===== src/rtl/jpeg_dec_pkg.sv =====
// Shared constants for the JPEG decode token path: token field layout, special
// run/value encodings, block geometry and the RLE expander state set.
package jpeg_dec_pkg;

   localparam int RUN_MSB = 15;
   localparam int RUN_LSB = 12;
   localparam int VAL_MSB = 11;

   localparam logic [15:0] EOB_TOK = 16'h0000;
   localparam logic [15:0] ZRL_TOK = 16'hF000;

   localparam int BLK_LEN = 64;
   localparam int POS_W   = 7;
   localparam int CNT_W   = 5;

   typedef enum logic [2:0] {DC, AC, ZEROS, VAL, FILL, EOS} rleState_t;

endpackage


===== src/rtl/jpeg_dectoken_rle_expand.sv =====
// Expands run/value decTokens into 64 zig-zag coefficients per block.
// Optional sticky format-error flag is built when JPEG_RLE_ERRCHK_EN is defined.
module jpeg_dectoken_rle_expand #(
   parameter int TOK_W  = 16,
   parameter int VAL_W  = 12,
   parameter int COEF_W = 16
) (
   input  logic              clock,
   input  logic              reset,
   input  logic [TOK_W-1:0]  decToken_d,
   input  logic              decToken_e,
   input  logic              decToken_v,
   output logic              decToken_b,
   output logic [COEF_W-1:0] coef_d,
   output logic              coef_e,
   output logic              coef_v,
   input  logic              coef_b,
   output logic              err
);
   import jpeg_dec_pkg::*;

   rleState_t         stateReg, stateNext;
   logic [POS_W-1:0]  posReg, posNext;
   logic [CNT_W-1:0]  cntReg, cntNext;
   logic [VAL_W-1:0]  valReg, valNext;
   logic              zrlReg, zrlNext;
   logic              eosPendReg, eosPendNext;
   logic [COEF_W-1:0] coefDReg, coefDNext;
   logic              coefEReg, coefENext;
   logic              coefVReg, coefVNext;

   logic              slotFree;
   logic              tokAccept;
   logic              posWrap;
   logic [POS_W-1:0]  posInc;
   logic [3:0]        tokRun;
   logic [VAL_W-1:0]  tokVal;
   logic [COEF_W-1:0] tokSext;
   logic [COEF_W-1:0] valSext;
   logic              isEob;
   logic              isZrl;

   assign slotFree   = !coefVReg | !coef_b;
   assign decToken_b = !(((stateReg == DC) || (stateReg == AC)) && slotFree);
   assign tokAccept  = decToken_v & !decToken_b;
   assign posWrap    = (posReg == POS_W'(BLK_LEN - 1));
   assign posInc     = posWrap ? '0 : posReg + POS_W'(1);
   assign tokRun     = decToken_d[RUN_MSB:RUN_LSB];
   assign tokVal     = decToken_d[VAL_MSB:0];
   assign tokSext    = {{(COEF_W-VAL_W){tokVal[VAL_W-1]}}, tokVal};
   assign valSext    = {{(COEF_W-VAL_W){valReg[VAL_W-1]}}, valReg};
   assign isEob      = (decToken_d == EOB_TOK);
   assign isZrl      = (decToken_d == ZRL_TOK);

   // Every AC token emits its first coefficient on the accepting edge; a wrap
   // of pos always ends the block and returns to DC, dropping any leftovers.
   always_comb begin
      stateNext   = stateReg;
      posNext     = posReg;
      cntNext     = cntReg;
      valNext     = valReg;
      zrlNext     = zrlReg;
      eosPendNext = eosPendReg;
      coefDNext   = coefDReg;
      coefENext   = coefEReg;
      coefVNext   = coefVReg;
      if (slotFree) begin
         coefVNext = 1'b0;
         coefENext = 1'b0;
         case (stateReg)
            DC: begin
               if (tokAccept) begin
                  if (decToken_e) begin
                     stateNext = EOS;
                  end else begin
                     coefVNext = 1'b1;
                     coefDNext = tokSext;
                     posNext   = POS_W'(1);
                     stateNext = AC;
                  end
               end
            end
            AC: begin
               if (tokAccept) begin
                  coefVNext = 1'b1;
                  coefDNext = '0;
                  posNext   = posInc;
                  zrlNext   = 1'b0;
                  valNext   = tokVal;
                  if (decToken_e) begin
                     eosPendNext = !posWrap;
                     stateNext   = posWrap ? EOS : FILL;
                  end else if (isEob) begin
                     stateNext = posWrap ? DC : FILL;
                  end else if (tokRun == 4'd0) begin
                     coefDNext = tokSext;
                     stateNext = posWrap ? DC : AC;
                  end else begin
                     cntNext   = isZrl ? CNT_W'(15) : CNT_W'(tokRun) - CNT_W'(1);
                     zrlNext   = isZrl;
                     if (posWrap)
                        stateNext = DC;
                     else if (!isZrl && (tokRun == 4'd1))
                        stateNext = VAL;
                     else
                        stateNext = ZEROS;
                  end
               end
            end
            ZEROS: begin
               coefVNext = 1'b1;
               coefDNext = '0;
               posNext   = posInc;
               cntNext   = cntReg - CNT_W'(1);
               if (posWrap)
                  stateNext = DC;
               else if (cntReg == CNT_W'(1))
                  stateNext = zrlReg ? AC : VAL;
            end
            VAL: begin
               coefVNext = 1'b1;
               coefDNext = valSext;
               posNext   = posInc;
               stateNext = posWrap ? DC : AC;
            end
            FILL: begin
               coefVNext = 1'b1;
               coefDNext = '0;
               posNext   = posInc;
               if (posWrap) begin
                  stateNext   = eosPendReg ? EOS : DC;
                  eosPendNext = 1'b0;
               end
            end
            EOS: begin
               coefVNext   = 1'b1;
               coefENext   = 1'b1;
               coefDNext   = '0;
               eosPendNext = 1'b0;
               stateNext   = DC;
            end
            default: stateNext = DC;
         endcase
      end
   end

   always_ff @(posedge clock) begin
      if (reset) begin
         stateReg   <= DC;
         posReg     <= '0;
         cntReg     <= '0;
         valReg     <= '0;
         zrlReg     <= 1'b0;
         eosPendReg <= 1'b0;
         coefDReg   <= '0;
         coefEReg   <= 1'b0;
         coefVReg   <= 1'b0;
      end else begin
         stateReg   <= stateNext;
         posReg     <= posNext;
         cntReg     <= cntNext;
         valReg     <= valNext;
         zrlReg     <= zrlNext;
         eosPendReg <= eosPendNext;
         coefDReg   <= coefDNext;
         coefEReg   <= coefENext;
         coefVReg   <= coefVNext;
      end
   end

   assign coef_d = coefDReg;
   assign coef_e = coefEReg;
   assign coef_v = coefVReg;

`ifdef JPEG_RLE_ERRCHK_EN
   logic errReg;
   logic zrlLastReg;
   logic dropEvt;

   // A drop is any run or value still owed when the block's last slot is emitted.
   always_comb begin
      dropEvt = 1'b0;
      if (slotFree && posWrap) begin
         case (stateReg)
            AC:      dropEvt = tokAccept & !decToken_e & (tokRun != 4'd0);
            ZEROS:   dropEvt = (cntReg != CNT_W'(1)) | !zrlReg;
            default: dropEvt = 1'b0;
         endcase
      end
   end

   always_ff @(posedge clock) begin
      if (reset) begin
         errReg     <= 1'b0;
         zrlLastReg <= 1'b0;
      end else begin
         if (dropEvt)
            errReg <= 1'b1;
         if (tokAccept) begin
            if ((stateReg == AC) && !decToken_e && isEob && zrlLastReg)
               errReg <= 1'b1;
            zrlLastReg <= (stateReg == AC) & !decToken_e & isZrl;
         end
      end
   end

   assign err = errReg;
`else
   assign err = 1'b0;
`endif

endmodule


===== config.mk =====
export PLATFORM = ihp-sg13g2
export DESIGN_NAME = jpeg_dectoken_rle_expand
export DESIGN_NICKNAME = d
export VERILOG_FILES = /design/src/rtl/jpeg_dec_pkg.sv /design/src/rtl/jpeg_dectoken_rle_expand.sv
export SDC_FILE = /design/constraint.sdc
export NUM_CORES = 1
export LEC_CHECK = 0
export ABC_AREA = 1
export BUFFER_PORTS_ARGS = -buffer_cell sg13g2_buf_2
export CAP_MARGIN = 20
export CORE_MARGIN = 24
export CORE_UTILIZATION = 60
export CTS_CLUSTER_DIAMETER = 30
export DETAILED_ROUTE_END_ITERATION = 12
export GPL_TIMING_DRIVEN = 0
export PLACE_DENSITY = 0.86
export SLEW_MARGIN = 10
export SYNTH_ARGS = -nofsm -noshare
export SYNTH_HDL_FRONTEND = slang
export SYNTH_SLANG_ARGS = --single-unit
export TNS_END_PERCENT = 1

===== constraint.sdc =====
create_clock -name clock -period 2.8 [get_ports clock]
set_input_delay 0.14 -clock clock [delete_from_list [all_inputs] [get_ports clock]]
set_output_delay 0.14 -clock clock [all_outputs]
set_load 0.02 [all_outputs]

===== ihp-sg13g2_excerpts/config.mk =====
# Some lines of ihp-sg13g2/config.mk
# The design's config.mk overrides what is set with ?=.
export DONT_USE_CELLS += \
sg13g2_lgcp_1 \
sg13g2_sighold \
sg13g2_slgcp_1 \
sg13g2_dfrbp_2
export IO_PLACER_V ?= Metal2
export IO_PLACER_H ?= Metal3
export CORE_MARGIN ?= 17.5
export PLACE_DENSITY ?= 0.65
export MIN_ROUTING_LAYER    ?= Metal2
export MAX_ROUTING_LAYER    ?= Metal5

===== ihp-sg13g2_excerpts/tech.lef =====
# Some lines of ihp-sg13g2/lef/sg13g2_tech.lef
LAYER Metal2
  TYPE ROUTING ;
  DIRECTION VERTICAL ;
  PITCH 0.48 ;
  WIDTH 0.20 ;
END Metal2
LAYER Metal3
  TYPE ROUTING ;
  DIRECTION HORIZONTAL ;
  PITCH 0.42 ;
  WIDTH 0.20 ;
END Metal3
LAYER Metal4
  TYPE ROUTING ;
  DIRECTION VERTICAL ;
  PITCH 0.48 ;
  WIDTH 0.20 ;
END Metal4
LAYER Metal5
  TYPE ROUTING ;
  DIRECTION HORIZONTAL ;
  PITCH 0.42 ;
  WIDTH 0.20 ;
END Metal5
# Some lines of ihp-sg13g2/lef/sg13g2_stdcell.lef
SITE CoreSite
  CLASS CORE ;
  SIZE 0.48 BY 3.78 ;
END CoreSite

===== ihp-sg13g2_excerpts/setRC.tcl =====
# Some lines of ihp-sg13g2/setRC.tcl
# Resistance in kohm and capacitance in pF, per um of wire. Final timing uses extracted values instead.
set_layer_rc -layer Metal2 -resistance 2.53519E-03 -capacitance 1.69121E-04
set_layer_rc -layer Metal3 -resistance 1.54329E-03 -capacitance 1.82832E-04
set_layer_rc -layer Metal4 -resistance 6.31424E-04 -capacitance 1.66454E-04
set_layer_rc -layer Metal5 -resistance 6.84051E-04 -capacitance 8.57431E-05
set_wire_rc -signal -resistance 2.07259E-03 -capacitance 1.73072E-04
set_wire_rc -clock -resistance 2.48603E-03 -capacitance 1.44812E-04

===== ihp-sg13g2_excerpts/cells.lib =====
/* Excerpt of the cell library that the flow read, with its values unchanged. It holds, for a
   selection of cell families, the type with the most total area after synthesis (run 1). It also
   covers part of the worst setup path after synthesis (run 1). Some of that path's arcs have their
   delay table, with only the index points near the path's slews and loads. Where several tables fit
   an arc's edges, the slowest sets its delay; tables that set no delay on this path are left out.
   Further tables are examples, with their first few index points only. Everything else is left out.
   */
/* ihp-sg13g2/lib/sg13g2_stdcell_typ_1p20V_25C.lib */
library (sg13g2_stdcell_typ_1p20V_25C) {
  delay_model : table_lookup;
  capacitive_load_unit (1,pf);
  leakage_power_unit : "1pW";
  time_unit : "1ns";
  voltage_unit : "1V";
  input_threshold_pct_fall : 50;
  input_threshold_pct_rise : 50;
  nom_temperature : 25;
  nom_voltage : 1.2;
  output_threshold_pct_fall : 50;
  output_threshold_pct_rise : 50;
  slew_lower_threshold_pct_fall : 20;
  slew_lower_threshold_pct_rise : 20;
  slew_upper_threshold_pct_fall : 80;
  slew_upper_threshold_pct_rise : 80;
  operating_conditions (sg13g2_stdcell_typ_1p20V_25C) {
    process : 1;
    temperature : 25;
    voltage : 1.2;
  }
  lu_table_template (TIMING_DELAY_7x7ds1) {
    variable_1 : input_net_transition;
    variable_2 : total_output_net_capacitance;
  }
  power_lut_template (passive_POWER_7x1ds1) {
    variable_1 : input_transition_time;
  }
  cell (sg13g2_a21oi_1) {
    area : 9.072;
    cell_leakage_power : 114.477;
    pin (Y) {
      direction : "output";
      function : "!((A1*A2)+B1)";
      max_capacitance : 0.3;
      timing () {
        related_pin : "B1";
        timing_sense : negative_unate;
        timing_type : combinational;
        when : "(A1 * !A2)";
        cell_rise (TIMING_DELAY_7x7ds1) {
          index_1 ("0.0186, 0.0966, 0.174");
          index_2 ("0.001, 0.0234");
          values ( \
            "0.0442518, 0.177882", \
            "0.0714742, 0.213119", \
            "0.0880628, 0.246723" \
          );
        }
      }
    }
    pin (A1) {
      direction : "input";
      capacitance : 0.00301392;
      rise_capacitance : 0.00298592;
      fall_capacitance : 0.00304192;
    }
    pin (A2) {
      direction : "input";
      capacitance : 0.00304949;
      rise_capacitance : 0.00309582;
      fall_capacitance : 0.00300316;
    }
    pin (B1) {
      direction : "input";
      capacitance : 0.00287829;
      rise_capacitance : 0.0029488;
      fall_capacitance : 0.00280779;
    }
  }
  cell (sg13g2_buf_2) {
    area : 9.072;
    pin (X) {
      direction : "output";
      function : "A";
      max_capacitance : 0.6;
      timing () {
        related_pin : "A";
        timing_sense : positive_unate;
        timing_type : combinational;
        cell_rise (TIMING_DELAY_7x7ds1) {
          index_1 ("0.0966, 0.174, 0.3294");
          index_2 ("0.001, 0.0468");
          values ( \
            "0.0935084, 0.164723", \
            "0.117733, 0.190429", \
            "0.152792, 0.229717" \
          );
        }
      }
    }
    pin (A) {
      direction : "input";
      capacitance : 0.00261926;
      rise_capacitance : 0.002663;
      fall_capacitance : 0.00257552;
    }
  }
  cell (sg13g2_dfrbpq_1) {
    area : 48.9888;
    cell_leakage_power : 510.516;
    pin (Q) {
      direction : "output";
      function : "IQ";
      max_capacitance : 0.3;
      timing () {
        related_pin : "CLK";
        timing_sense : non_unate;
        timing_type : rising_edge;
        cell_fall (TIMING_DELAY_7x7ds1) {
          index_1 ("0.0186, 0.0966");
          index_2 ("0.001, 0.0234, 0.039");
          values ( \
            "0.154285, 0.209118, 0.243731", \
            "0.191894, 0.246853, 0.281603" \
          );
        }
      }
    }
    pin (CLK) {
      direction : "input";
      capacitance : 0.00276968;
      rise_capacitance : 0.00296935;
      fall_capacitance : 0.00253673;
      internal_power () {
        rise_power (passive_POWER_7x1ds1) {
          index_1 ("0.0186, 0.0966");
          values ( \
            "0.0110468, 0.0106605" \
          );
        }
      }
    }
    pin (D) {
      direction : "input";
      capacitance : 0.00141962;
      rise_capacitance : 0.00140953;
      fall_capacitance : 0.00142972;
    }
    pin (RESET_B) {
      direction : "input";
      capacitance : 0.00508666;
      rise_capacitance : 0.00509659;
      fall_capacitance : 0.00507838;
    }
    ff (IQ,IQN) {
      clear : "RESET_B'";
      clocked_on : "CLK";
      next_state : "D";
    }
  }
  cell (sg13g2_nand2_1) {
    area : 7.2576;
    pin (Y) {
      direction : "output";
      function : "!(A*B)";
      max_capacitance : 0.3;
      timing () {
        related_pin : "A";
        timing_sense : negative_unate;
        timing_type : combinational;
        cell_fall (TIMING_DELAY_7x7ds1) {
          index_1 ("0.0966, 0.174");
          index_2 ("0.0234, 0.039");
          values ( \
            "0.165599, 0.230177", \
            "0.201198, 0.27019" \
          );
        }
      }
    }
    pin (A) {
      direction : "input";
      capacitance : 0.00288593;
      rise_capacitance : 0.00292764;
      fall_capacitance : 0.00284422;
    }
    pin (B) {
      direction : "input";
      capacitance : 0.00297812;
      rise_capacitance : 0.00309603;
      fall_capacitance : 0.0028602;
    }
  }
  cell (sg13g2_nor2_1) {
    area : 7.2576;
    cell_leakage_power : 82.9235;
    pin (Y) {
      direction : "output";
      function : "!(A+B)";
      max_capacitance : 0.3;
    }
    pin (A) {
      direction : "input";
      capacitance : 0.00304068;
      rise_capacitance : 0.00301218;
      fall_capacitance : 0.00306918;
    }
    pin (B) {
      direction : "input";
      capacitance : 0.00291906;
      rise_capacitance : 0.00299277;
      fall_capacitance : 0.00284534;
    }
  }
  cell (sg13g2_nor3_2) {
    area : 16.3296;
    pin (Y) {
      direction : "output";
      function : "!(A+B+C)";
      max_capacitance : 0.6;
      timing () {
        related_pin : "C";
        timing_sense : negative_unate;
        timing_type : combinational;
        cell_rise (TIMING_DELAY_7x7ds1) {
          index_1 ("0.0966, 0.174, 0.3294");
          index_2 ("0.001, 0.0468");
          values ( \
            "0.0695274, 0.282839", \
            "0.0837911, 0.313448", \
            "0.103388, 0.372808" \
          );
        }
      }
    }
    pin (A) {
      direction : "input";
      capacitance : 0.00575969;
      rise_capacitance : 0.00569391;
      fall_capacitance : 0.00582547;
    }
    pin (B) {
      direction : "input";
      capacitance : 0.0057518;
      rise_capacitance : 0.00575015;
      fall_capacitance : 0.00575344;
    }
    pin (C) {
      direction : "input";
      capacitance : 0.00557185;
      rise_capacitance : 0.00574315;
      fall_capacitance : 0.00540054;
    }
  }
  cell (sg13g2_o21ai_1) {
    area : 9.072;
    cell_leakage_power : 126.64;
    pin (Y) {
      direction : "output";
      function : "!((A1+A2)*B1)";
      max_capacitance : 0.3;
      timing () {
        related_pin : "A2";
        timing_sense : negative_unate;
        timing_type : combinational;
        cell_fall (TIMING_DELAY_7x7ds1) {
          index_1 ("0.0186, 0.0966");
          index_2 ("0.001, 0.0234");
          values ( \
            "0.0393224, 0.133673", \
            "0.0625656, 0.168741" \
          );
        }
      }
    }
    pin (A1) {
      direction : "input";
      capacitance : 0.00337155;
      rise_capacitance : 0.00346418;
      fall_capacitance : 0.00327892;
    }
    pin (A2) {
      direction : "input";
      capacitance : 0.0033406;
      rise_capacitance : 0.00352754;
      fall_capacitance : 0.00315366;
    }
    pin (B1) {
      direction : "input";
      capacitance : 0.00320963;
      rise_capacitance : 0.00329962;
      fall_capacitance : 0.00311964;
    }
  }
}

# Yosys cells after proc, flatten, opt, wreduce, memory -nomap -nowiden
# Index checks and enable logic that the tools add are counted.
[word_totals]
reg_bits = 47
latchBits = 0
ram_bits = 0
rom_bits = 0
wordCells = 103
mem_count = 0
[classes]
n_addsub = 3
mul = 0
div = 0
n_lt_le_gt_ge = 0
eq_ne = 18
shift = 0
muxes = 47
bitwise_logic = 2
n_reduce_logical = 24
[ops]
columns = ["op", "n"]
rows = [
  ["$mux W16", 6],
  ["$pmux W16 S4", 1],
  ["$mux W3", 10],
  ["$mux W7", 4],
  ["$mux W5", 5],
  ["$pmux W7 S3", 1],
  ["$reduce_and A5 Y1", 4],
  ["$eq A16 B16 Y1 const B", 1],
  ["$logic_not A16 Y1", 1],
  ["$ne A2 B2 Y1 const B", 8],
  ["$pmux W3 S5", 1],
  ["$mux W1", 13],
  ["$pmux W5 S2", 1],
  ["$add A7 B1 Y7 const B", 1],
  ["$eq A7 B6 Y1 const B", 1],
  ["$eq A3 B2 Y1 const B", 2],
  ["$eq A3 B3 Y1 const B", 2],
  ["$mux W2", 3],
  ["$pmux W1 S3", 2],
  ["$reduce_and A6 Y1", 1],
  ["$reduce_bool A3 Y1", 2],
  ["$reduce_or A3 Y1", 2],
  ["$eq A5 B1 Y1 const B", 1],
  ["$logic_not A1 Y1", 5],
  ["15 further kinds", 16],
]

# Depth between registers and ports, before layout
# Gate-level depths: netlist (run 1).
[logic_depth]
depth_word = 10
mapped_depth = 11
ltp_nobuf = 10

# Worst setup path after synthesis (run 1)
# No wires, ideal clock.
[synth_timing]
path_kind = "reg-to-reg"
startpoint = "register stateReg[2]"
endpoint = "register valReg[10]"
arrival_time_ns = 1.033
slack_ns = 1.643
stages_incl_launch_ff = 7
n_path_buf = 1
synth_period_minus_slack_ns = 1.157
path_cell_list = "dfrbpq_1 > nor2_2 > nand2_1 > nor3_2 > buf_2 > o21ai_1 > a21oi_1"
[synth_via]
elab_chain_len = 5
elab_cells_between_ends = 6
[synth_rtl]
columns = ["item", "line", "source"]
rows = [
  ["from (decl)", "jpeg_dectoken_rle_expand.sv:22", "rleState_t stateReg, stateNext;"],
  ["from (signal assigned)", "jpeg_dectoken_rle_expand.sv:159", "stateReg <= stateNext;"],
  ["$eq A3 B1 Y1 or $logic_not A3 Y1 (tied branches)", "jpeg_dectoken_rle_expand.sv:44, jpeg_dectoken_rle_expand.sv:70", ""],
  ["$logic_or A1 B1 Y1", "jpeg_dectoken_rle_expand.sv:44", "assign decToken_b = !(((stateReg == DC) || (stateReg == AC)) && slotFree);"],
  ["$logic_and A1 B1 Y1", "jpeg_dectoken_rle_expand.sv:44", ""],
  ["$and A1 B1 Y1", "jpeg_dectoken_rle_expand.sv:45", "assign tokAccept = decToken_v & !decToken_b;"],
  ["$reduce_and A3 Y1 (no line) *", "--", ""],
  ["to (signal assigned)", "jpeg_dectoken_rle_expand.sv:162", "valReg <= valNext;"],
  ["to (decl)", "jpeg_dectoken_rle_expand.sv:25", "logic [VAL_W-1:0] valReg, valNext;"],
]
# Mark *: on every way between the ends. The rest lies on a longest branch, timed or not.
# A chain may end at the register's enable or synchronous reset.

# Worst setup path in the final report (run 1)
[layout_timing]
startpoint = "register stateReg[2]"
endpoint = "register valReg[7]"
# The elaborated chain is that of the path after synthesis.

# The excerpt's cells in the synthesized netlist (run 1)
[synth_cell_usage]
columns = ["lib_cell", "n", "total_area_um2"]
rows = [
  ["dfrbpq_1", 43, 2106.5],
  ["o21ai_1", 42, 381.0],
  ["nor2_1", 47, 341.1],
  ["a21oi_1", 28, 254.0],
  ["nand2_1", 33, 239.5],
  ["buf_2", 4, 36.3],
  ["nor3_2", 2, 32.7],
  ["other types (20)", 106, 925.3],
  ["total", 305, 4316.4],
]

# Worst setup path after synthesis (run 1), arc by arc
# No wires, ideal clock.
[synth_launch]
path_kind = "reg-to-reg"
launch_clock_arrival_ns = 0.0000
[synth_path_arcs]
columns = ["lib_cell", "pins", "edge_in_out", "input_transition_ns", "output_load_pF", "cell_delay_ns"]
rows = [
  ["dfrbpq_1", "CLK to Q", "rise to fall", 0.0000, 0.0262, 0.2063],
  ["nor2_2", "B to Y", "fall to rise", 0.0870, 0.0236, 0.1296],
  ["nand2_1", "A to Y", "rise to fall", 0.1200, 0.0254, 0.1848],
  ["nor3_2", "C to Y", "fall to rise", 0.1617, 0.0265, 0.2079],
  ["buf_2", "A to X", "rise to rise", 0.2114, 0.0340, 0.1792],
  ["o21ai_1", "A2 to Y", "rise to fall", 0.0832, 0.0028, 0.0670],
  ["a21oi_1", "B1 to Y", "fall to rise", 0.0509, 0.0014, 0.0580],
]
[synth_path_end]
arrival_time_ns = 1.0329
required_ns = 2.6763
slack_ns = 1.6434

==> results of run 1 <==
[power groups by stage]
stage,Clock (mW),Combinational (mW),Sequential (mW)
finish,0.264,0.657,1.11
global route,0.300,0.725,1.12
CTS,0.272,0.656,1.10
detailed placement,0,0.652,1.12
global placement,0,0.622,1.11
floorplan,0,0.404,1.14
[sequential cells by signal, indices dropped and copies added (netlist names)]
name and cells:
coef_v 1, stateReg 3, valReg 12, eosPendReg 1, zrlReg 1, coef_d 12, posReg 7, cntReg 5
coef_e 1
[cell type report]
class                      instances  area (µm²)
buffer                            17         145
clock buffer                       9         131
clock inverter                     5        27.2
fill                             334        1500
inverter                          38         220
multi-input combinational        205        1830
sequential                        43        2110
tie                               44         319
timing repair buffer              50         432
[kinds of logic after synthesis]
kind of cell,count (synthesis),synth area share
AOI/OAI and AO/OA,86,0.199
xor gates and xnor gates,2,0.00673
buffers and inverters,55,0.0845
DFF,43,0.488
other,2,0.00336
and+or+nand+nor,117,0.218
[cell usage after synthesis]
library cell   n
xor2_1         1
nor2b_1        5
nand4_1        1
inv_4          1
nor2_1        47
tiehi          1
nand2_2        3
buf_2          4
nor3_2         2
a21oi_1       28
a21oi_2        2
nand3_1       12
or2_1          1
buf_1         11
inv_2          4
a221oi_1      12
buf_4          2
inv_1         33
xnor2_1        1
nor3_1         7
nand2b_1       4
o21ai_1       42
nand2_1       33
tielo          1
dfrbpq_1      43
nor2_2         2
a22oi_1        2
[per-stage QoR]
stage	hold WS, ns	utilization
after global routing	0.0281	0.777
final	0.0337	0.777
after detailed placement	0.275	0.754
after global placement	0.284	0.741
after CTS	0.0282	0.777
after floorplan	0.239	-
[worst max-delay path: cells and delay by family, from the launching register on]
kind                   cells  cell delay (ns)
DFF                        1             0.26
and+or+nand+nor            3             0.59
buffers and inverters      2             0.36
AOI/OAI and AO/OA          2             0.19
[path summary, 6_finish.rpt]
check | to | cells past startpoint | start
setup / recovery | valReg[7] | 7 | stateReg[2]
hold / removal | stateReg[1] | 2 | reset
setup reg to reg | valReg[7] | 7 | stateReg[2]
hold reg to reg | posReg[5] | 2 | posReg[5]
[per-layer routing]
layer	GRT usage	vias up	share of wire
Metal5	0	-	0
Metal4	0.00183	0	0.042
Metal2	0.164	1018	0.50
Metal3	0.111	71	0.46
Metal1	-	1204	-
==> results.cfg, run 1 <==
[run_status]
status = completed

[timing]
drv_slew = 0
fmax_ghz = 0.656
finalHoldViolations = 0
worst_slack_ns = 1.27
relSlewSlack = 0.870
post-route-min-period_ns = 1.53
rsz0062_at_grt = no
final.setup.tns_ns = 0
drv_fanout = 0
tightestPinTransition_ns = 0.327
fin_crit_sh = 0.545
finalClockSkew_ns = 0.00715
setup-violations-final = 0

[synthesis]
synth_top_cell_by_area = dfrbpq_1
syn-cell-area_mm2 = 0.00432
syn_inst = 305
synth_area_per_cell_um2 = 14.2
ys_warn_count = 1
yosysUniqueCellTypes = 27
yosysSeqAreaShare = 0.488
ys_seq_elements = 43
synth.top_cell.area_share = 0.488
synthTopCellsByArea = dfrbpq_1, o21ai_1, nor2_1, a21oi_1, nand2_1

[layout]
syn2layout_area_growth_pct = 20.7
stdcell_area_mm2 = 0.00521
layout_commonest_cell = nor2_1
final_nets = 429
antenna_cells = 0
layout_common_cells = nor2_1, dfrbpq_1, tiehi
drive_above_1_share = 0.163
fin_cells = 411

[setup_path]
cpPeakStageDelay_ns = 0.29
crit_type = flip-flop to flip-flop
cp.required_ns = 2.90
cp_slowest_cell = nor3_2
crit_chain = nor2_2 -> nand2_1 -> nor3_2 -> buf_2 -> buf_1 -> o21ai_1 -> a21oi_1
path_max_fanout = 8
worstPathArrival_ns = 1.62
start_kind = flip-flop
ff2ff_setup_slack_ns = 1.27
endpoint_kind = flip-flop

[clocking]
hold_buffers = 0
clock_latency_ns = 0.23
post-cts-setup-buffer-count = 0
cts_made_buffers = 9
ctsRootBufferMaster = buf_4
path_clk_slew_ns = 0.05
numClockSinks = 43
tritoncts = done
clock_path_buffers = 2
ctsHtreeMaxLevel = 3
ctsResizeCount = 0

[global_route]
grt_pass1_wl_um = 13500
track_usage = 0.0678
grt-ovfl-total = 0
grt_max_degree = 9
antenna_found_initial = 0
grt_pass1_vias = 2289

[pwr]
ir_drop_v = 0.00285
p_switching_uw = 621
internal-power_mw = 1.40
swShare = 0.307
p_clk_frac = 0.130
p_leak_nw = 112
share_comb_of_total_power = 0.324
p_per_area_mw_per_mm2 = 389
seq_power_share = 0.545
p_total_mw = 2.03

[detailed_routing]
wl_metal4_um = 362
first_pass_iters = 4
wl_um = 8620
vias = 2293
drt_iter0_markers = 104
drcViolationCount = 0
wl_metal3_um = 3930
wire_per_inst_um = 21.0
ant_nets = 0
metal2_length_um = 4330
routed_via_density = 5.58

[floorplanning]
core_area_mm2 = 0.00671
initial_core_util = 0.644
taps = 0
row_count = 21
die_area_mm2 = 0.0176
ioPinCount = 41
die_h_um = 133
die_w_um = 133

[worst_hold_path]
hp-class = primary input to flip-flop

[placement]
dp_hpwl_um = 6970
place_inst = 397
dpl_worst_slack_ns = 1.31
port_buffers = 38
dpl_cell_area_mm2 = 0.00505
finalWeightedCongestion = 0.537

[run]
cap_violations = 0
Power figures use the tool's default switching activity.
==> run 2, diff against run 1 <==
--- a/config.mk
+++ b/config.mk
@@ -9,11 +9,11 @@
 export BUFFER_PORTS_ARGS = -buffer_cell sg13g2_buf_2
 export CAP_MARGIN = 20
 export CORE_MARGIN = 24
-export CORE_UTILIZATION = 60
+export CORE_UTILIZATION = 57
 export CTS_CLUSTER_DIAMETER = 30
 export DETAILED_ROUTE_END_ITERATION = 12
 export GPL_TIMING_DRIVEN = 0
-export PLACE_DENSITY = 0.86
+export PLACE_DENSITY = 0.82
 export SLEW_MARGIN = 10
 export SYNTH_ARGS = -nofsm -noshare
 export SYNTH_HDL_FRONTEND = slang
==> constraint.sdc (replaced) <==
create_clock -name clock -period 1.48 [get_ports clock]
set_input_delay 0.074 -clock clock [delete_from_list [all_inputs] [get_ports clock]]
set_output_delay 0.074 -clock clock [all_outputs]
set_load 0.02 [all_outputs]
==> run 2 against run 1 <==
Against the previous run: worst setup slack worse by 1.2 ns; die area up 3.3%; utilization shrank 4.3 points; combinational power is 99% higher; wire length up 2.1%; clock power grew 90%; critical path type unchanged; largest power group unchanged; highest routed layer unchanged.
==> results.cfg, run 2 (synthesis gave the netlist of run 1 again) <==
[run_status]
status = completed

[clocking]
cts_made_buffers = 9
clock_latency_ns = 0.23
clock_path_buffers = 2
ctsHtreeMaxLevel = 3
numClockSinks = 43
ctsRootBufferMaster = buf_4
path_clk_slew_ns = 0.05
tritoncts = done

[timing]
drv_fanout = 0
post-route-min-period_ns = 1.36
fmax_ghz = 0.736
finalClockSkew_ns = 0.00798
tightestPinTransition_ns = 0.236
setup-violations-final = 0
rsz0062_at_grt = no
relSlewSlack = 0.906
final.setup.tns_ns = 0
fin_crit_sh = 0.918
finalHoldViolations = 0
drv_slew = 0

[layout]
multiInputGateArea_mm2 = 0.00183
final_nets = 439
drive_above_1_share = 0.178
fillers = 362
antenna_cells = 0
layout_common_cells = buf_2, nor2_1, dfrbpq_1, tiehi, o21ai_1
layout_commonest_cell = buf_2
syn2layout_area_growth_pct = 23.0
seqCellArea_mm2 = 0.00211
fin_cells = 421

[detailed_routing]
vias = 2319
ant_nets = 0
metal2_length_um = 4510
wl_metal3_um = 3950
wire_per_inst_um = 20.9
first_pass_iters = 4
wl_um = 8810
drcViolationCount = 0
routed_via_density = 5.51
drt_iter0_markers = 154
wl_metal4_um = 341

[floorplanning]
die_w_um = 135
die_area_mm2 = 0.0182
row_count = 22
initial_core_util = 0.597
core_area_mm2 = 0.00722
ioPinCount = 41
die_h_um = 135
taps = 0

[setup_path]
crit_chain = nor2_2 -> inv_2 -> nor2_2 -> nand2_1 -> nand3_1 -> buf_4 -> inv_4 -> buf_2 -> buf_1 -> o21ai_1 -> nor2_1
cp_top_family = simple AND/OR/NAND/NOR gates
worstPathArrival_ns = 1.47
crit_type = flip-flop to flip-flop
path_max_fanout = 8
path_buf_inv = 5
cp_slowest_cell = dfrbpq_1
cpMostUsedCell = nor2_2
cp.required_ns = 1.59
cpPeakStageDelay_ns = 0.26
start_kind = flip-flop
endpoint_kind = flip-flop

[global_route]
antenna_found_initial = 0
track_usage = 0.0671
grt_pass1_wl_um = 13700
grt-ovfl-total = 0
grt_max_degree = 9
grt_pass1_vias = 2266

[pwr]
ir_drop_v = 0.00851
p_leak_nw = 141
p_total_mw = 3.90
p_per_area_mw_per_mm2 = 734

[placement]
place_inst = 397
finalWeightedCongestion = 0.507
port_buffers = 38
dp_hpwl_um = 7070

[run]
cap_violations = 0

[worst_hold_path]
hp-class = primary input to flip-flop
-- run 2: cell count changes in the layout (fill, tap and decap cells not counted) --
cell	delta
buf_2	+7
buf_1	+2
dlygate4sd3_1	+1
inv_1	-1
inv_2	+1
-- run 2: repair_timing --
action | in CTS | in global routing
setup buffers | 1 | 8
hold buffers | 1 | 0
endpoints found under the hold margin | 1 | 0
gates resized for setup | 0 | 6
pin swaps | 1 | 4
setup endpoints to repair | 4 | 27
-- run 2: cell type report --
type,instances,area share
Buffer,17,0.0274
Clock buffer,9,0.0246
Clock inverter,5,0.00513
Inverter,38,0.0417
Multi-Input combinational cell,205,0.345
Sequential cell,43,0.397
Tie cell,44,0.0602
Timing Repair Buffer,60,0.0991
-- run 2: routing by layer --
metal   track usage  part of all wire  up-vias
Metal4            0             0.039        0
Metal5            0                 0        -
Metal1            -                 -     1232
Metal2        0.170              0.51     1014
Metal3        0.106              0.45       73
-- run 2: worst min-delay path, delay by kind of cell --
family	cells	cell delay (ns)
AO/OA/AOI/OAI	1	0.05
buffers and inverters	2	0.10
-- run 2: metrics by stage --
stage / hold WS [ns] / area (µm²) / setup slack, ns / utilization
after floorplan: 0.173 / 4620 / 0.323 / -
after global placement: 0.254 / 4970 / 0.203 / 0.687
after detailed placement: 0.206 / 5050 / -0.0407 / 0.699
after CTS: 0.0172 / 5240 / 0.0169 / 0.725
after global routing: 0.00677 / 5310 / 0.00603 / 0.735
final: 0.0212 / 5310 / 0.121 / 0.735
-- run 2: worst paths after layout --
path	startpoint	end	slack, ns	depth (start not counted)
worst max register to register	stateReg[2]	coef_d[4]	0.12	11
worst min register to register	posReg[5]	posReg[5]	0.30	2
worst max-delay path	stateReg[2]	coef_d[4]	0.12	11
worst min-delay path	decToken_d[10]	valReg[10]	0.02	3
-- run 2: power breakdown --
part	internal, mW	total (mW)	switching (mW)
Clock	0.234	0.502	0.268
Sequential	1.97	2.09	0.122
Combinational	0.498	1.31	0.807
Total	2.70	3.90	1.20
